`config.mk`:
```
export PLATFORM = ihp-sg13g2
export DESIGN_NAME = div
export DESIGN_NICKNAME = d
export VERILOG_FILES = /design/src/rtl/div_pkg.sv /design/src/rtl/div_sub_step.sv /design/src/rtl/div.sv
export SDC_FILE = /design/constraint.sdc
export NUM_CORES = 1
export LEC_CHECK = 0
export ABC_AREA = 0
export BUFFER_PORTS_ARGS = -buffer_cell sg13g2_buf_2
export CAP_MARGIN = 20
export CORE_MARGIN = 24
export CORE_UTILIZATION = 45
export DETAILED_ROUTE_END_ITERATION = 7
export GPL_TIMING_DRIVEN = 1
export PLACE_DENSITY = 0.64
export SLEW_MARGIN = 25
export SYNTH_ARGS = -nofsm -noshare
export SYNTH_HDL_FRONTEND = slang
export SYNTH_HIERARCHICAL = 1
export SYNTH_SLANG_ARGS = --single-unit
```
`constraint.sdc`:
```
create_clock -name clk -period 3 [get_ports clk]
set_input_delay 0.3 -clock clk [delete_from_list [all_inputs] [get_ports clk]]
set_output_delay 0.3 -clock clk [all_outputs]
set_load 0.01 [all_outputs]
```
`src/rtl/div_pkg.sv`:
```
// Shared definitions for the execute-stage multi-cycle divider.
// The counter-width helper is also used by the Booth multiplier.
package div_pkg;

  localparam int unsigned DIV_DATA_BITS = 33;

  function automatic int unsigned clog2(input int unsigned value);
    int unsigned v;
    int unsigned res;
    res = 0;
    v   = (value > 0) ? value - 1 : 0;
    while (v > 0) begin
      res++;
      v = v >> 1;
    end
    return res;
  endfunction

  localparam int unsigned COUNT_BITS = clog2(DIV_DATA_BITS);

  localparam logic [1:0] ST_IDLE = 2'd0;
  localparam logic [1:0] ST_CALC = 2'd1;
  localparam logic [1:0] ST_FIX  = 2'd2;
  localparam logic [1:0] ST_DONE = 2'd3;

  typedef enum logic [1:0] {
    IDLE = ST_IDLE,
    CALC = ST_CALC,
    FIX  = ST_FIX,
    DONE = ST_DONE
  } div_state_e;

endpackage

```
`src/rtl/div_sub_step.sv`:
```
// One radix-2 restoring step: shift in the next dividend bit and trial-subtract
// the divisor magnitude; a non-negative result is kept and yields quotient bit 1.
module div_sub_step
  import div_pkg::*;
#(
  parameter int unsigned DATA_BITS = DIV_DATA_BITS
) (
  input  logic [DATA_BITS-1:0] i_r,
  input  logic                 i_q_msb,
  input  logic [DATA_BITS-1:0] i_dvsr,
  output logic [DATA_BITS-1:0] o_r_next,
  output logic                 o_q_bit
);

  logic [DATA_BITS:0] w_trial;

  // The remainder stays below the divisor magnitude (<= 2^(DATA_BITS-1)), so
  // the shifted value fits and the trial's top bit is a true sign.
  assign w_trial  = {i_r, i_q_msb} - {1'b0, i_dvsr};
  assign o_q_bit  = ~w_trial[DATA_BITS];
  assign o_r_next = w_trial[DATA_BITS] ? {i_r[DATA_BITS-2:0], i_q_msb}
                                       : w_trial[DATA_BITS-1:0];

endmodule

```
`src/rtl/div.sv`:
```
// Sequential radix-2 restoring divider with RISC-V signed semantics.
// Optional macro DIV_ZERO_FAST_EN: divide-by-zero skips the iteration phase.
module div
  import div_pkg::*;
#(
  parameter int unsigned DATA_BITS = DIV_DATA_BITS
) (
  input  logic                 clk,
  input  logic                 asyn_rst,
  input  logic                 syn_rst,
  input  logic                 en,
  input  logic [DATA_BITS-1:0] dividend,
  input  logic [DATA_BITS-1:0] divisor,
  output logic                 outvalid,
  output logic [DATA_BITS-1:0] quotient,
  output logic [DATA_BITS-1:0] remainder,
  output logic                 divzero
);

  localparam int unsigned CW = (clog2(DATA_BITS) > 0) ? clog2(DATA_BITS) : 1;

  div_state_e           r_state;
  logic [CW-1:0]        r_cnt;
  logic                 r_sign_q;
  logic                 r_sign_r;
  logic                 r_dz;
  logic [DATA_BITS-1:0] r_dvd;
  logic [DATA_BITS-1:0] r_dvsr;
  logic [DATA_BITS-1:0] r_q;
  logic [DATA_BITS-1:0] r_r;
  logic                 r_outvalid;
  logic [DATA_BITS-1:0] r_quotient;
  logic [DATA_BITS-1:0] r_remainder;
  logic                 r_divzero;

  logic [DATA_BITS-1:0] w_dvd_mag;
  logic [DATA_BITS-1:0] w_dvsr_mag;
  logic [DATA_BITS-1:0] w_r_next;
  logic                 w_q_bit;
  logic                 w_dvsr_zero;

  // Most-negative operand negates to itself, which reads as 2^(DATA_BITS-1) unsigned.
  assign w_dvd_mag   = dividend[DATA_BITS-1] ? (~dividend + DATA_BITS'(1)) : dividend;
  assign w_dvsr_mag  = divisor[DATA_BITS-1]  ? (~divisor + DATA_BITS'(1))  : divisor;
  assign w_dvsr_zero = (divisor == '0);

  div_sub_step #(
    .DATA_BITS(DATA_BITS)
  ) u_step (
    .i_r     (r_r),
    .i_q_msb (r_q[DATA_BITS-1]),
    .i_dvsr  (r_dvsr),
    .o_r_next(w_r_next),
    .o_q_bit (w_q_bit)
  );

  always_ff @(posedge clk or negedge asyn_rst) begin
    if (!asyn_rst) begin
      r_state     <= IDLE;
      r_cnt       <= '0;
      r_sign_q    <= 1'b0;
      r_sign_r    <= 1'b0;
      r_dz        <= 1'b0;
      r_dvd       <= '0;
      r_dvsr      <= '0;
      r_q         <= '0;
      r_r         <= '0;
      r_outvalid  <= 1'b0;
      r_quotient  <= '0;
      r_remainder <= '0;
      r_divzero   <= 1'b0;
    end else if (syn_rst) begin
      r_state     <= IDLE;
      r_cnt       <= '0;
      r_sign_q    <= 1'b0;
      r_sign_r    <= 1'b0;
      r_dz        <= 1'b0;
      r_dvd       <= '0;
      r_dvsr      <= '0;
      r_q         <= '0;
      r_r         <= '0;
      r_outvalid  <= 1'b0;
      r_quotient  <= '0;
      r_remainder <= '0;
      r_divzero   <= 1'b0;
    end else begin
      case (r_state)
        IDLE: begin
          if (en) begin
            r_sign_q <= dividend[DATA_BITS-1] ^ divisor[DATA_BITS-1];
            r_sign_r <= dividend[DATA_BITS-1];
            r_dz     <= w_dvsr_zero;
            r_dvd    <= dividend;
            r_dvsr   <= w_dvsr_mag;
            r_q      <= w_dvd_mag;
            r_r      <= '0;
            r_cnt    <= '0;
`ifdef DIV_ZERO_FAST_EN
            r_state  <= w_dvsr_zero ? FIX : CALC;
`else
            r_state  <= CALC;
`endif
          end
        end
        CALC: begin
          if (en) begin
            r_r   <= w_r_next;
            r_q   <= {r_q[DATA_BITS-2:0], w_q_bit};
            r_cnt <= r_cnt + CW'(1);
            if (r_cnt == CW'(DATA_BITS - 1)) begin
              r_state <= FIX;
            end
          end
        end
        FIX: begin
          if (en) begin
            if (r_dz) begin
              r_quotient  <= '1;
              r_remainder <= r_dvd;
            end else begin
              r_quotient  <= r_sign_q ? (~r_q + DATA_BITS'(1)) : r_q;
              r_remainder <= r_sign_r ? (~r_r + DATA_BITS'(1)) : r_r;
            end
            r_divzero  <= r_dz;
            r_outvalid <= 1'b1;
            r_state    <= DONE;
          end
        end
        DONE: begin
          r_outvalid <= 1'b0;
          r_state    <= IDLE;
        end
        default: r_state <= IDLE;
      endcase
    end
  end

  assign outvalid  = r_outvalid;
  assign quotient  = r_quotient;
  assign remainder = r_remainder;
  assign divzero   = r_divzero;

endmodule

```
`ihp-sg13g2_excerpts/config.mk`:
```
# Excerpt of ihp-sg13g2/config.mk
# The design's config.mk overrides what is set with ?=.
export DONT_USE_CELLS += \
sg13g2_lgcp_1 \
sg13g2_sighold \
sg13g2_slgcp_1 \
sg13g2_dfrbp_2
export IO_PLACER_V ?= Metal2
export IO_PLACER_H ?= Metal3
export CORE_MARGIN ?= 17.5
export PLACE_DENSITY ?= 0.65
export MIN_ROUTING_LAYER    ?= Metal2
export MAX_ROUTING_LAYER    ?= Metal5
```
`ihp-sg13g2_excerpts/tech.lef`:
```
# Excerpt of ihp-sg13g2/lef/sg13g2_tech.lef
LAYER Metal2
  TYPE ROUTING ;
  DIRECTION VERTICAL ;
  PITCH 0.48 ;
  WIDTH 0.20 ;
END Metal2
LAYER Metal3
  TYPE ROUTING ;
  DIRECTION HORIZONTAL ;
  PITCH 0.42 ;
  WIDTH 0.20 ;
END Metal3
LAYER Metal4
  TYPE ROUTING ;
  DIRECTION VERTICAL ;
  PITCH 0.48 ;
  WIDTH 0.20 ;
END Metal4
LAYER Metal5
  TYPE ROUTING ;
  DIRECTION HORIZONTAL ;
  PITCH 0.42 ;
  WIDTH 0.20 ;
END Metal5
# Excerpt of ihp-sg13g2/lef/sg13g2_stdcell.lef
SITE CoreSite
  CLASS CORE ;
  SIZE 0.48 BY 3.78 ;
END CoreSite
```
`ihp-sg13g2_excerpts/setRC.tcl`:
```
# Excerpt of ihp-sg13g2/setRC.tcl
# kohm/um and pF/um, for estimates until the routed wires are extracted.
set_layer_rc -layer Metal2 -resistance 2.53519E-03 -capacitance 1.69121E-04
set_layer_rc -layer Metal3 -resistance 1.54329E-03 -capacitance 1.82832E-04
set_layer_rc -layer Metal4 -resistance 6.31424E-04 -capacitance 1.66454E-04
set_layer_rc -layer Metal5 -resistance 6.84051E-04 -capacitance 8.57431E-05
set_wire_rc -signal -resistance 2.07259E-03 -capacitance 1.73072E-04
set_wire_rc -clock -resistance 2.48603E-03 -capacitance 1.44812E-04
```
`ihp-sg13g2_excerpts/cells.lib`:
```
/* Parts of the Liberty data used for synthesis and timing (excerpt, values as in the source). It
   holds, for a selection of cell families, the type with the most instances after synthesis of the
   first run. It also covers part of the worst setup path after layout of the first run. Delay
   tables are given for some arcs of that path, cut to the rows and columns near its slews and
   loads. The other tables are samples, cut to their first index points. Other cells, attributes and
   tables are omitted. */
/* ihp-sg13g2/lib/sg13g2_stdcell_typ_1p20V_25C.lib */
library (sg13g2_stdcell_typ_1p20V_25C) {
  delay_model : table_lookup;
  capacitive_load_unit (1,pf);
  leakage_power_unit : "1pW";
  time_unit : "1ns";
  voltage_unit : "1V";
  nom_temperature : 25;
  nom_voltage : 1.2;
  operating_conditions (sg13g2_stdcell_typ_1p20V_25C) {
    process : 1;
    temperature : 25;
    voltage : 1.2;
  }
  lu_table_template (TIMING_DELAY_7x7ds1) {
    variable_1 : input_net_transition;
    variable_2 : total_output_net_capacitance;
  }
  power_lut_template (passive_POWER_7x1ds1) {
    variable_1 : input_transition_time;
  }
  cell (sg13g2_buf_1) {
    area : 7.2576;
    pin (X) {
      direction : "output";
      function : "A";
      timing () {
        related_pin : "A";
        timing_sense : positive_unate;
        timing_type : combinational;
        cell_rise (TIMING_DELAY_7x7ds1) {
          index_1 ("0.174, 0.3294");
          index_2 ("0.0234, 0.039");
          values ( \
            "0.170779, 0.214343", \
            "0.202704, 0.246186" \
          );
        }
      }
    }
    pin (A) {
      direction : "input";
      capacitance : 0.00226339;
    }
  }
  cell (sg13g2_dfrbpq_1) {
    area : 48.9888;
    cell_leakage_power : 510.516;
    pin (Q) {
      direction : "output";
      function : "IQ";
    }
    pin (CLK) {
      direction : "input";
      capacitance : 0.00276968;
      internal_power () {
        rise_power (passive_POWER_7x1ds1) {
          index_1 ("0.0186, 0.0966, 0.174");
          values ( \
            "0.0110468, 0.0106605, 0.0106869" \
          );
        }
      }
    }
    pin (D) {
      direction : "input";
      capacitance : 0.00141962;
    }
    pin (RESET_B) {
      direction : "input";
      capacitance : 0.00508666;
    }
    ff (IQ,IQN) {
      clear : "RESET_B'";
      clocked_on : "CLK";
      next_state : "D";
    }
  }
  cell (sg13g2_inv_1) {
    area : 5.4432;
    pin (Y) {
      direction : "output";
      function : "!(A)";
      timing () {
        related_pin : "A";
        timing_sense : negative_unate;
        timing_type : combinational;
        cell_rise (TIMING_DELAY_7x7ds1) {
          index_1 ("0.0186, 0.0966, 0.174");
          index_2 ("0.001, 0.0234, 0.039");
          values ( \
            "0.0205647, 0.0848969, 0.128137", \
            "0.0398334, 0.127379, 0.172342", \
            "0.0494593, 0.16103, 0.211237" \
          );
        }
      }
    }
    pin (A) {
      direction : "input";
      capacitance : 0.00286745;
    }
  }
  cell (sg13g2_nand2_1) {
    area : 7.2576;
    cell_leakage_power : 81.2456;
    pin (Y) {
      direction : "output";
      function : "!(A*B)";
    }
    pin (A) {
      direction : "input";
      capacitance : 0.00288593;
    }
    pin (B) {
      direction : "input";
      capacitance : 0.00297812;
    }
  }
  cell (sg13g2_nand2b_1) {
    area : 9.072;
    pin (Y) {
      direction : "output";
      function : "!(!A_N*B)";
      timing () {
        related_pin : "B";
        timing_sense : negative_unate;
        timing_type : combinational;
        cell_fall (TIMING_DELAY_7x7ds1) {
          index_1 ("0.0966, 0.174");
          index_2 ("0.001, 0.0234");
          values ( \
            "0.0611691, 0.167966", \
            "0.0754259, 0.198831" \
          );
        }
      }
    }
    pin (A_N) {
      direction : "input";
      capacitance : 0.00224218;
    }
    pin (B) {
      direction : "input";
      capacitance : 0.00302537;
    }
  }
  cell (sg13g2_nor4_2) {
    area : 21.7728;
    pin (Y) {
      direction : "output";
      function : "!(A+B+C+D)";
      timing () {
        related_pin : "C";
        timing_sense : negative_unate;
        timing_type : combinational;
        cell_fall (TIMING_DELAY_7x7ds1) {
          index_1 ("0.0186, 0.0966");
          index_2 ("0.001, 0.0468");
          values ( \
            "0.0275481, 0.0803355", \
            "0.0563988, 0.127426" \
          );
        }
      }
    }
    pin (A) {
      direction : "input";
      capacitance : 0.00575888;
    }
    pin (B) {
      direction : "input";
      capacitance : 0.00571716;
    }
    pin (C) {
      direction : "input";
      capacitance : 0.00567206;
    }
    pin (D) {
      direction : "input";
      capacitance : 0.00553397;
    }
  }
  cell (sg13g2_o21ai_1) {
    area : 9.072;
    cell_leakage_power : 126.64;
    pin (Y) {
      direction : "output";
      function : "!((A1+A2)*B1)";
    }
    pin (A1) {
      direction : "input";
      capacitance : 0.00337155;
    }
    pin (A2) {
      direction : "input";
      capacitance : 0.0033406;
    }
    pin (B1) {
      direction : "input";
      capacitance : 0.00320963;
    }
  }
  cell (sg13g2_or3_2) {
    area : 14.5152;
    pin (X) {
      direction : "output";
      function : "(A+B+C)";
      timing () {
        related_pin : "B";
        timing_sense : positive_unate;
        timing_type : combinational;
        cell_rise (TIMING_DELAY_7x7ds1) {
          index_1 ("0.0966, 0.174, 0.3294");
          index_2 ("0.001, 0.0468, 0.078");
          values ( \
            "0.114122, 0.187619, 0.231351", \
            "0.143737, 0.219537, 0.263175", \
            "0.187132, 0.267618, 0.311105" \
          );
        }
      }
    }
    pin (A) {
      direction : "input";
      capacitance : 0.00258569;
    }
    pin (B) {
      direction : "input";
      capacitance : 0.00252154;
    }
    pin (C) {
      direction : "input";
      capacitance : 0.00239671;
    }
  }
}
```
# Word-level counts from Yosys, hierarchy flattened
# Index checks and enable logic that the tools add are counted.
# word_totals
reg_bits	211
out_inout_bits	68
# classes
addsub	6
eq_ne	8
mux	52
n_bitwise	6
reduce_logical	12
# op_table
operator	count
two-way mux 33 bit	25
adder 33 x 1 -> 33 bit (second input constant)	4
inverter 33 bit	4
case mux 33 bit (2 select lines)	2
subtractor 34 x 33 -> 34 bit	1
zero test 33 bit	1
two-way mux 6 bit	3
two-way mux 1 bit	14
inequality test 3 bit (second input constant)	4
case mux 6 bit (2 select lines)	1
two-way mux 2 bit	5
case mux 2 bit (4 select lines)	1
adder 6 x 1 -> 6 bit (second input constant)	1
== test 6 bit (second input constant)	1
AND reduction 2 bit	3
nonzero test 2 bit	3
nonzero test 3 bit	2
== test 2 bit (second input constant)	2
AND reduction 4 bit	1
AND reduction 3 bit	1
== test 2 x 1 -> 1 bit (second input constant)	1
zero test 2 bit	1
case mux 1 bit (2 select lines)	1
inverter 1 bit	1
XOR 1 bit	1

# Logic depth before layout (Yosys ltp)
# Gate-level depths: netlist of the first run.
# logic_depth
ltp_word	7
ltp_mapped	18
mapped_depth_nobuf	14

# Hierarchy
# The synthesis of the first run kept the hierarchy.
# modules_own_cells
module	instances	cells_per_inst	area_per_inst_um2	seq_area_each_um2
div	1	1450	22161.8	10287.6
div_sub_step	1	382	4249.2	0.0

# Worst setup path after synthesis of the first run
# OpenSTA, ideal clock, no wires.
# synth_path
path_kind	register to register
startpoint	register r_r[3]
endpoint	register r_r[13]
setup_time_ns	0.119
arrival_ns	2.059
t_required_ns	2.881
setup_slack_ns	0.823
stages_incl_launch_ff	18
n_path_buf	3
path_cell_list	dfrbpq_1 -> nand2b_2 -> a221oi_1 -> or3_2 -> buf_8 -> nor4_2 -> a221oi_1 -> buf_4 -> o21ai_1 -> o21ai_1 -> and3_1 -> nor4_2 -> a21o_1 -> buf_8 -> or3_2 -> a21o_1 -> a22oi_1 -> inv_1
# synth_via
elab_chain_len	5
# synth_rtl
item	line	source
from (decl)	div.sv:30	logic [DATA_BITS-1:0] r_r;
from (signal assigned)	div.sv:107	r_r <= w_r_next;
subtractor 34 x 33 -> 34 bit	div_sub_step.sv:19	assign w_trial = {i_r, i_q_msb} - {1'b0, i_dvsr};
two-way mux 33 bit	div_sub_step.sv:21	assign o_r_next = w_trial[DATA_BITS] ? {i_r[DATA_BITS-2:0], i_q_msb}
net w_r_next[13]	div.sv:38	logic [DATA_BITS-1:0] w_r_next;
two-way mux 33 bit	div.sv:106	if (en) begin
case mux 33 bit (2 select lines)	div.sv:87	case (r_state)
two-way mux 33 bit	div.sv:72	end else if (syn_rst) begin
# The timed path passes the listed nets, and every way through them passes these cells. The select of a mux whose other input is x is not followed.
# A chain may end at the register's enable or synchronous reset.

# Worst setup path after layout of the first run
# layout_path
startpoint	register r_dvsr[2]
endpoint	register r_r[0]
# layout_via
elab_chain_len	5
# layout_rtl
item	line	source
from (decl)	div.sv:28	logic [DATA_BITS-1:0] r_dvsr;
from (signal assigned)	div.sv:94	r_dvsr <= w_dvsr_mag;
subtractor 34 x 33 -> 34 bit	div_sub_step.sv:19	
two-way mux 33 bit	div_sub_step.sv:21	
net w_r_next[0]	div.sv:38	
two-way mux 33 bit	div.sv:106	
case mux 33 bit (2 select lines)	div.sv:87	
two-way mux 33 bit	div.sv:72	
# The timed path passes the listed nets, and every way through them passes these cells. The select of a mux whose other input is x is not followed.

# The excerpt's cells in the synthesized netlist of the first run
# synth_cells_by_type
cell_type	count	total_area_um2
dfrbpq_1	210	10287.6
o21ai_1	203	1841.6
nand2_1	148	1074.1
inv_1	139	756.6
buf_1	125	907.2
nand2b_1	45	408.2
nor4_2	19	413.7
or3_2	6	87.1
types not in the excerpt (30)	937	10634.7
total	1832	26410.9

# Slew, load and delay along the final worst setup path of the first run
# Extracted parasitics: loads include the wires, and delays are computed at the effective capacitance, not at the whole load.
# layout_path_start
path_kind	register to register
launch_clock_arrival_ns	0.3039
# layout_path_arcs
cell_type	pins	edges	wire_delay_in_ns	in_slew_ns	fanout	load_pF	cell_delay_ns
dfrbpq_1	CLK to Q	rise to rise	0.0000	0.0261	4	0.0278	0.2371
nand2b_1	B to Y	rise to fall	0.0003	0.1183	3	0.0132	0.1258
o21ai_1	A2 to Y	fall to rise	0.0001	0.0959	1	0.0067	0.1295
a22oi_1	B2 to Y	rise to fall	0.0001	0.1075	5	0.0356	0.2258
nand2b_1	A_N to Y	fall to fall	0.0012	0.2222	1	0.0047	0.1394
a221oi_1	A1 to Y	fall to rise	0.0000	0.0686	2	0.0153	0.2540
o21ai_1	A1 to Y	rise to fall	0.0004	0.2488	4	0.0198	0.2084
o21ai_1	A1 to Y	fall to rise	0.0003	0.1576	3	0.0106	0.1819
and3_1	A to X	rise to rise	0.0001	0.1437	2	0.0132	0.1778
nor4_2	C to Y	rise to fall	0.0001	0.0714	1	0.0068	0.0554
nor3_2	C to Y	fall to rise	0.0000	0.0464	8	0.0432	0.2474
buf_1	A to X	rise to rise	0.0008	0.2962	6	0.0367	0.2328
or3_2	B to X	rise to rise	0.0006	0.1561	1	0.0074	0.1474
a21o_1	A2 to X	rise to rise	0.0001	0.0344	1	0.0059	0.1070
a22oi_1	B2 to Y	rise to fall	0.0001	0.0416	1	0.0034	0.0525
inv_1	A to Y	fall to rise	0.0000	0.0898	1	0.0022	0.0429
# layout_capture
arrival_ns	2.8733
t_required_ns	3.1857
setup_slack_ns	0.3124

==> results.md, run 1 <==
* Status: finished clean
* Number of I/O port buffers at 137
* Startpoint types: register
* Synth area leaders: dfrbpq_1 39%, o21ai_1 7.0%, a22oi_1 5.3%, xor2_1 4.8%, nand2_1 4.1%
* CTS Buffer Depth at 3
* Yosys reg bits at 210
* Worst path buffer plus inverter count at 2
* CP Cell Sequence: nand2b_1, o21ai_1, a22oi_1, nand2b_1, a221oi_1, o21ai_1, o21ai_1, and3_1, nor4_2, nor3_2, buf_1, or3_2, a21o_1, a22oi_1, inv_1
* Yosys top cell area share at 0.390
* Row count at 63
* CTS tree: built
* RD Place Congestion at 0.522
* Drt first pass iters at 5
* Net Count, Synth at 1902
* N_taps at 0
* DRC at 0
* RSZ-0062 raised after global routing: false
* Worst-Margin Slew at 536 ps
* Tmin final at 2690 ps
* Ports at 138
* Max Cap Violations at 0
* Placed Instances at 1988
* Pwr/cell area at 247 nW/um2
* Main synth FF type: dfrbpq_1
* Yosys warns at 4
* Critical path class: reg2reg
* Achievable frequency at 372 MHz
* Fin crit share at 0.896
* Largest family of logic cells by synthesized area: simple AND/OR/NAND/NOR gates
* Final-report max-slew violation count at 0
* Most numerous cell in the Yosys netlist: dfrbpq_1
* Sequential share of the synthesized area at 0.390
* Mapped Cells at 1832
* Post-DP HPWL at 46.8 mm
* Post-synthesis xor/xnor area fraction at 0.0747
* Slowest-stage cell, CP: a221oi_1
* Setup Fix Bufs, Post-CTS at 0
* First-pass GRT wire length at 89.2 mm
* Cell repeated most along the worst path: o21ai_1
* Final nets at 2092
* Via density at 6.73
* Area Overhead vs Synth at 9.25%
* Tot GR Track Use at 0.0871
* H-tree Lvls at 2
* Latest clock arrival within the worst-skew pair at 310 ps
* Final setup fails at 0
* Clk root buf: buf_8
* VDD IR max at 0.00524 V
* Top cells by count, synth: 210 x dfrbpq_1, 203 x o21ai_1, 148 x nand2_1
* Syn avg cell area at 14.4 um2
* Final ANT Viol Nets at 0
* Ant diodes at 0
* Ratio of cells with drive above 1 in the final layout at 0.122
* Drt wl/cell at 28.5 um
* Cts repair resizes at 0
* Initial core utilization at 0.459
* Worst EP required at 3190 ps
* Routed vias at 13600
* Max-fanout violation count at 0
* Largest net degree at the start of global routing at 9
* Crit-path max cell delay at 250 ps
* Cell Area, Synth at 26400 um2
* Clk_skew at 5.97 ps
* # hold bufs at CTS at 0
* Synth area leader: dfrbpq_1
* Core Footprint at 57600 um2
* Min-delay worst type: in2reg
* Total CTS buffers at 32
* Sink Count at 210
* Crit. End Element: register
* Initial drt markers at 848
* Cell family with most CP delay: compound AO/OA/AOI/OAI gates
* Multiplexer share of the synthesized area at 0.0137
* Final non-filler cell total at 2022
* Max_slew headroom at 0.786
* Filler Cells Inserted at 3394
* Simple-gate share of the synthesized area at 0.264
* Clock transition at the registers of the reported paths at 30 ps
* Crit-path max FO at 8
* Die width at 290 um
* Die Y at 290 um
* Setup TNS at 0 ps
* Number of antenna violations at the first check in global routing at 0
* Number of global-route vias before repair at 13335
* Compound-cell area share of the yosys netlist at 0.164
* GRT overflow at 0
* Fin. Hold Viols at 0
* Crit path arrival time at 2870 ps
* DRT Wirelength at 57.7 mm
* Leakage dissipation at 1940 nW
* Die area at 84300 um2
* Post-synth cell types at 38
-- path summary, 6_finish.rpt --
| path | start | endpoint | slack [ps] | depth (start not counted) |
|---|---|---|---|---|
| setup / recovery | r_dvsr[2] | r_r[0] | 310 | 15 |
| hold / removal | dividend[15] | r_dvd[15] | 200 | 3 |
| setup reg to reg | r_dvsr[2] | r_r[0] | 310 | 15 |
| hold reg to reg | quotient[31] | quotient[31] | 280 | 2 |
| max in group asynchronous | asyn_rst | r_cnt[0] | 1860 | 5 |
| min in group asynchronous | asyn_rst | r_q[15] | 260 | 1 |
-- cell families after synthesis --
family / count (synthesis)
XOR/XNOR: 136
multiplexers: 20
AO/OA/AOI/OAI: 435
flip-flops: 210
AND/OR/NAND/NOR: 712
buffers and inverters: 319
-- cell usage in the layout, fill, tap and decap left out --
cell type and instances:
nor2_1 91, dfrbpq_1 210, buf_1 187, nor4_2 19, or2_1 31, buf_4 3, a221oi_1 18, or4_2 1
a21oi_2 1, and3_1 7, and2_1 24, a21o_1 17, or3_1 17, buf_2 146, nand4_1 48, nand3_1 53
a22oi_1 130, or3_2 6, nand2_1 148, a21oi_1 66, buf_16 29, inv_1 139, o21ai_1 203, nor3_1 67
nand2b_2 2, nor3_2 30, nor2b_2 2, nand2b_1 45, mux2_1 20, or4_1 14, nor4_1 32, nand2_2 2
xnor2_1 48, buf_8 5, xor2_1 88, and4_1 5, nand3b_1 25, nor2b_1 43
-- stage by stage --
stage	power (W)	setup WS [ps]	util	instance area, um2	hold slack (ps)
floorplan	0.00459	823	-	26400	260
global placement	0.00480	531	0.476	27400	275
detailed placement	0.00481	377	0.476	27400	277
CTS	0.00715	366	0.501	28900	177
global route	0.00735	110	0.501	28900	181
finish	0.00714	312	0.501	28900	203
-- flip-flops by register name, indices dropped and copies added (netlist names) --
signal	flops
quotient	33
r_dvsr	33
r_q	33
r_r	33
remainder	33
r_dvd	32
r_cnt	6
r_state	2
divzero	1
outvalid	1
r_dz	1
r_sign_q	1
r_sign_r	1
-- worst register-to-register path: stages (launching register included) --
cell and delay [ps]:
dfrbpq_1 240, nand2b_1 130, o21ai_1 130, a22oi_1 230
nand2b_1 140, a221oi_1 250, o21ai_1 210, o21ai_1 180
and3_1 180, nor4_2 60, nor3_2 250, buf_1 230
or3_2 150, a21o_1 110, a22oi_1 50, inv_1 40
-- where the power goes --
group | switching (W) | internal, W
registers | 0.0000898 | 0.00393
clock network | 0.000832 | 0.00152
logic | 0.000467 | 0.000307
total | 0.00139 | 0.00575
-- routing by layer --
layer,vias to the layer above,wire length (um),track usage
Metal5,-,0,0
Metal4,0,2290,0.00172
Metal3,376,25100,0.137
Metal2,6327,30300,0.218
Metal1,6897,-,-
-- layout make-up --
class / count / area (um2) / area share
multi-input cells: 1303 / 13700 / 0.473
flip-flops and latches: 210 / 10300 / 0.356
repair buffers: 336 / 2730 / 0.0944
clock buffers: 34 / 1430 / 0.0497
inverters: 139 / 757 / 0.0262
(Power assumes the default switching activity.)
==> inputs of run 2 (changes only) <==
==> constraint.sdc (replaced) <==
create_clock -name clk -period 3 [get_ports clk]
set_input_delay 0.6 -clock clk [delete_from_list [all_inputs] [get_ports clk]]
set_output_delay 0.6 -clock clk [all_outputs]
set_load 0.01 [all_outputs]
==> run 2 against run 1 <==
Compared with the run above: maximum frequency rose by 3.6%; first-iteration DRC count down 17%; global-route usage rose by 0.073 points; clock skew grew 2.1 ps; core utilization barely moved; sequential cell count is the same; hold slack better by 79 ps; wire length up 0.60%; final area barely moved; critical path depth grew 1; critical path type unchanged; largest power group unchanged; highest routed layer is now Metal5.
==> results.md, run 2 (synthesized netlist as in run 1, its figures left out) <==
* H-tree Lvls at 2 (unchanged)
* Max_slew headroom at 0.786 (about the same)
* Post-DP HPWL at 47.0 mm (+0.47%)
* Initial core utilization at 0.459 (unchanged)
* Die Y at 290 um (unchanged)
* Max-fanout violation count at 0 (unchanged)
* Slowest-stage cell, CP: dfrbpq_1
* Most frequent cells in the layout: 210 x dfrbpq_1, 203 x o21ai_1, 188 x buf_1
* Final Util at 0.501 (about the same)
* Crit. End Element: register
* Core Footprint at 57600 um2 (unchanged)
* Tot GR Track Use at 0.0878 (+0.000730)
* Final nets at 2092 (unchanged)
* Status: finished clean
* Final setup fails at 0 (unchanged)
* Ant diodes at 0 (unchanged)
* Die area at 84300 um2 (unchanged)
* Number of antenna violations at the first check in global routing at 0 (unchanged)
* Final-report max-slew violation count at 0 (unchanged)
* RD Place Congestion at 0.520 (-0.36%)
* Placed cell area at 27500 um2 (about the same)
* Fin. Hold Viols at 0 (unchanged)
* Sw frac at 0.194 (-0.000300)
* Row count at 63 (unchanged)
* CP Cell Sequence: nand2b_1, a221oi_1, a22oi_1, nor2_1, a221oi_1, o21ai_1, o21ai_1, and3_1, nor4_2, a21o_1, buf_4, buf_1, nor3_2, xor2_1, a22oi_1, inv_1
* Gate power share at 0.108 (about the same)
* Clk root buf: buf_8
* Drt wl/cell at 28.7 um (+0.60%)
* Commonest non-fill, non-tap cell in the layout: dfrbpq_1
* Clk_skew at 8.04 ps (+2.07 ps)
* Min-delay worst type: reg2reg
* Area Overhead vs Synth at 9.36% (about the same)
* GRT overflow at 0 (unchanged)
* Crit path arrival time at 2790 ps (-80 ps)
* DRC at 0 (unchanged)
* Switching power at 0.00139 W (-0.16%)
* Sink Count at 210 (unchanged)
* Setup TNS at 0 ps (unchanged)
* Die width at 290 um (unchanged)
* Via density at 6.72 (-0.11%)
* Largest net degree at the start of global routing at 9 (unchanged)
* Clock transition at the registers of the reported paths at 30 ps (about the same)
* Cell-internal power at 0.00575 W (about the same)
* # hold bufs at CTS at 0 (unchanged)
* Initial drt markers at 702 (-17%)
* Tmin final at 2590 ps (-93.4 ps)
* Final ANT Viol Nets at 0 (unchanged)
* Clock power frac at 0.329 (about the same)
* Hold Slack at 282 ps (+79.3 ps)
* Startpoint types: register
* Ports at 138 (unchanged)
* Worst EP required at 3190 ps (about the same)
* Crit-path max cell delay at 280 ps (+30 ps)
* CTS tree: built
* Setup Fix Bufs, Post-CTS at 0 (unchanged)
* Total CTS buffers at 32 (unchanged)
* Cts repair resizes at 0 (unchanged)
* VDD IR max at 0.00516 V (-1.6%)
* Max Cap Violations at 0 (unchanged)
* Pwr/cell area at 247 nW/um2 (-0.11%)
* DRT Wirelength at 58.1 mm (+0.60%)
* Fin crit share at 0.865 (-0.0311)
* First-pass GRT wire length at 89.7 mm (+0.56%)
* Number of I/O port buffers at 137 (unchanged)
* RSZ-0062 raised after global routing: false
* Achievable frequency at 385 MHz (+3.6%)
* Routed vias at 13585 (-0.11%)
* Drt first pass iters at 5 (unchanged)
* Critical path class: reg2reg
* Number of global-route vias before repair at 13209 (-0.94%)
* Final instance area at 28900 um2 (about the same)
* N_taps at 0 (unchanged)
* Ratio of cells with drive above 1 in the final layout at 0.121 (-0.000495)
* Seq pwr share at 0.562 (about the same)
* Worst-Margin Slew at 536 ps (+0.660 ps)
* Crit-path max FO at 8 (unchanged)
* CTS Buffer Depth at 3 (unchanged)
* Leakage dissipation at 1930 nW (-0.11%)
* Latest clock arrival within the worst-skew pair at 310 ps (about the same)
## run 2: worst max-delay path, delay by kind of cell, from the launching register on
family,cells,cell delay (ps)
AO/OA/AOI/OAI,7,1040
XOR/XNOR,1,110
flip-flops,1,280
buffers and inverters,3,370
AND/OR/NAND/NOR,5,670
## run 2: area by class of cell
class / count / area (um2)
clock buffers: 34 / 1430
inverters: 139 / 757
flip-flops and latches: 210 / 10300
fillers: 3400 / 28700
repair buffers: 336 / 2750
multi-input cells: 1303 / 13700
## run 2: layer usage
| layer | up-vias | GRT usage | wire (um) |
|---|---|---|---|
| Metal2 | 6338 | 0.220 | 30300 |
| Metal3 | 345 | 0.137 | 25400 |
| Metal4 | 4 | 0.00274 | 2360 |
| Metal1 | 6898 | - | - |
| Metal5 | - | 0 | 3 |
## run 2: metrics by stage
step | worst slack [ps] | power (W) | std cells
4_1_cts | 410 | 0.00716 | 2022
5_1_grt | 150 | 0.00736 | 2022
6_report | 406 | 0.00714 | 2022
2_1_floorplan | 823 | 0.00459 | 1832
3_5_place_dp | 435 | 0.00481 | 1988
3_3_place_gp | 543 | 0.00480 | 1988
## run 2: path summary, 6_finish.rpt
check,startpoint,slack (ps),end,cells past startpoint
min in group asynchronous,asyn_rst,720,r_r[31],2
setup reg to reg,r_r[6],410,r_r[24],16
setup / recovery,r_r[6],410,r_r[24],16
hold reg to reg,quotient[27],280,quotient[27],2
hold / removal,quotient[27],280,quotient[27],2
max in group asynchronous,asyn_rst,1570,quotient[26],5
## run 2: power groups by stage
stage | combinational [W] | clock [W] | sequential [W]
floorplan | 0.000599 | 0 | 0.00399
finish | 0.000773 | 0.00235 | 0.00401
global route | 0.000855 | 0.00247 | 0.00403
detailed placement | 0.000766 | 0 | 0.00405
CTS | 0.000769 | 0.00237 | 0.00401
global placement | 0.000755 | 0 | 0.00404
==> inputs of run 3 (changes only) <==
--- a/config.mk
+++ b/config.mk
@@ -10,11 +10,12 @@
 export CAP_MARGIN = 20
 export CORE_MARGIN = 24
 export CORE_UTILIZATION = 45
+export CTS_CLUSTER_SIZE = 7
 export DETAILED_ROUTE_END_ITERATION = 7
 export GPL_TIMING_DRIVEN = 1
 export PLACE_DENSITY = 0.64
+export SETUP_SLACK_MARGIN = 0.3
 export SLEW_MARGIN = 25
 export SYNTH_ARGS = -nofsm -noshare
 export SYNTH_HDL_FRONTEND = slang
-export SYNTH_HIERARCHICAL = 1
 export SYNTH_SLANG_ARGS = --single-unit
==> run 3 against run 2 <==
Compared with the run above: global-route usage fell by 0.61 points; critical path depth down 3; critical endpoint is now r_q[31]; sequential power is 1% higher.
==> results.md, run 3 <==
* Net Count, Synth at 1843 (-3.1%)
* Syn avg cell area at 14.1 um2 (-1.9%)
* Mapped Cells at 1773 (-3.2%)
* Largest family of logic cells by synthesized area: simple AND/OR/NAND/NOR gates
* Largest net degree at the start of global routing at 9 (unchanged)
* Final ANT Viol Nets at 0 (unchanged)
* Sequential share of the synthesized area at 0.410 (+0.0209)
* Sink Count at 210 (unchanged)
* Crit. End Element: register
* CTS tree: built
* RD Place Congestion at 0.529 (+1.7%)
* Status: finished clean
* Most frequent cells in the layout: 210 x dfrbpq_1, 187 x nand2_1, 182 x o21ai_1
* Hold Startpoint: remainder[17]
* Worst path buffer plus inverter count at 1 (-2)
* First-pass GRT wire length at 79.1 mm (-12%)
* Ratio of cells with drive above 1 in the final layout at 0.106 (-0.0148)
* Critical path class: in2reg
* Synth area leaders: dfrbpq_1 41%, o21ai_1 6.6%, xnor2_1 5.6%, buf_1 5.5%, nand2_1 5.4%
* Number of I/O port buffers at 137 (unchanged)
* H-tree Lvls at 3 (+1)
* Cell family with most CP delay: simple AND/OR/NAND/NOR gates
* Max-fanout violation count at 0 (unchanged)
* Fin. Hold Viols at 0 (unchanged)
* Crit-path max cell delay at 300 ps (+20 ps)
* Compound-cell area share of the yosys netlist at 0.168 (+0.00346)
* Row count at 61 (-3.2%)
* Crit-path max FO at 4 (-4)
* Achievable frequency at 388 MHz (+0.72%)
* Final non-filler cell total at 1890 (-6.5%)
* Core Footprint at 54300 um2 (-5.7%)
* Clock transition at the registers of the reported paths at 20 ps (about the same)
* Ports at 138 (unchanged)
* Total chip power at 0.00750 W (+5.0%)
* DRC at 0 (unchanged)
* Total CTS buffers at 39 (+22%)
* Yosys top cell area share at 0.410 (+0.0209)
* Slowest-stage cell, CP: or4_1
* Die Y at 284 um (-2.2%)
* CP Cell Sequence: buf_2, nor4_2, nand4_1, nor4_2, nand4_1, or4_1, or3_1, nor3_2, nand3b_1, or2_1, nand2_1, xor2_1, o21ai_1
* Placed cell area at 25700 um2 (-6.6%)
* Leakage dissipation at 1820 nW (-6.0%)
* Initial core utilization at 0.461 (+0.00280)
* Max_slew headroom at 0.759 (-0.0267)
* Initial drt markers at 483 (-31%)
* Placed Instances at 1843 (-7.3%)
* Post-synthesis xor/xnor area fraction at 0.0932 (+0.0185)
* Drt first pass iters at 5 (unchanged)
* DRT Wirelength at 51.4 mm (-11%)
* Number of global-route vias before repair at 11817 (-11%)
* Crit path arrival time at 2750 ps (-40 ps)
* VDD IR max at 0.00425 V (-18%)
* Yosys warns at 1 (-3)
* Max Cap Violations at 0 (unchanged)
* Wire length on Metal4 at 1.47 mm (-38%)
* Post-synth cell types at 32 (-16%)
* Number of antenna violations at the first check in global routing at 0 (unchanged)
* Startpoint types: input pin
* Drt wl/cell at 27.2 um (-5.3%)
* Top cells by count, synth: 210 x dfrbpq_1, 189 x buf_1, 187 x nand2_1
* Most numerous cell in the Yosys netlist: dfrbpq_1
* Area Overhead vs Synth at 9.23%
* CTS Buffer Depth at 3 (unchanged)
* Metal2 Routed Length at 25.8 mm (-15%)
* Commonest non-fill, non-tap cell in the layout: dfrbpq_1
* RSZ-0062 raised after global routing: false
* Latest clock arrival within the worst-skew pair at 300 ps (about the same)
* Setup TNS at 0 ps (unchanged)
* Pwr/cell area at 274 nW/um2 (+11%)
* Die width at 284 um (-2.2%)
* Final-report max-slew violation count at 0 (unchanged)
* Simple-gate share of the synthesized area at 0.227 (-0.0371)
* CP Launch Point: dividend[2]
* Multiplexer share of the synthesized area at 0.00290 (-0.0108)
* Routed vias at 11915 (-12%)
* Synth area leader: dfrbpq_1
* Cell Area, Synth at 25100 um2 (-5.1%)
* Ant diodes at 0 (unchanged)
* Worst EP required at 3170 ps (-20 ps)
* Final setup fails at 0 (unchanged)
* Clk_skew at 9.89 ps (+1.85 ps)
* N_taps at 0 (unchanged)
* Metal3 wire len at 24.1 mm (-5.2%)
* Final instance area at 27400 um2 (-5.2%)
* Final nets at 1960 (-6.3%)
* GRT overflow at 0 (unchanged)
* Main synth FF type: dfrbpq_1
* Die area at 80700 um2 (-4.3%)
* Fin crit share at 0.858 (-0.00622)
* Clk root buf: buf_8
* Via density at 6.30 (-6.2%)
* Tot GR Track Use at 0.0818 (-0.00608)
* Yosys reg bits at 210 (unchanged)
* Worst-Margin Slew at 603 ps (+66.8 ps)
* Tmin final at 2580 ps (-18.7 ps)
* Min-delay worst type: reg2reg
* Post-DP HPWL at 41.4 mm (-12%)
* R2r startpoint: r_r[0]
## run 3: power breakdown
part	internal, W	switching [W]
combinational	0.000320	0.000470
clock	0.00176	0.000881
sequential	0.00396	0.0000989
## run 3: final timing paths
check / to / slack, ps / cells after the start
max in group asynchronous: remainder[4] / 1660 / 4
min: remainder[17] / 280 / 2
max reg2reg: remainder[32] / 480 / 12
min reg2reg: remainder[17] / 280 / 2
max: r_q[31] / 420 / 13
min in group asynchronous: r_r[18] / 730 / 2
## run 3: worst register-to-register path, stage delays in order, from the launching register on
cell and delay (ps):
dfrbpq_1 240, nor4_2 200, nand3_1 180, or4_1 220, nand3b_1 180, nor4_2 220
nand4_1 190, or4_1 270, or3_1 230, nor4_2 160, nand2b_1 110, a22oi_1 90
o21ai_1 100
## run 3: stage by stage
step | hold slack, ps | setup WS (ps) | utilization
floorplan | 272 | 409 | -
global placement | 272 | 188 | 0.472
detailed placement | 277 | 165 | 0.472
CTS | 284 | 393 | 0.503
global route | 293 | 306 | 0.504
finish | 280 | 425 | 0.504
## run 3: area by class of cell
class	instances	area (um2)
fillers	3217	27000
multi-input cells	1221	12300
flip-flops and latches	210	10300
repair buffers	312	2520
clock buffers	41	1660
inverters	106	577
## run 3: cell families (layout without fill, tap and decap cells)
| group | Yosys count | in the layout |
|---|---|---|
| simple gates | 631 | 631 |
| compound gates | 425 | 425 |
| buf+inv | 342 | 459 |
| flops | 210 | 210 |
| xor+xnor | 161 | 161 |
| mux | 4 | 4 |
## run 3: layer usage
| metal | vias to the layer above | GRT usage | part of all wire |
|---|---|---|---|
| Metal1 | 6270 | - | - |
| Metal2 | 5423 | 0.194 | 0.50 |
| Metal3 | 222 | 0.138 | 0.47 |
| Metal4 | 0 | 0.000476 | 0.029 |
| Metal5 | - | 0 | 0 |
## run 3: what timing repair did
| action | CTS | global route |
|---|---|---|
| resized for setup | 0 | 3 |
| setup buffers | 0 | 6 |
| hold buffers | 0 | 0 |
| endpoints found under the setup margin | 0 | 31 |
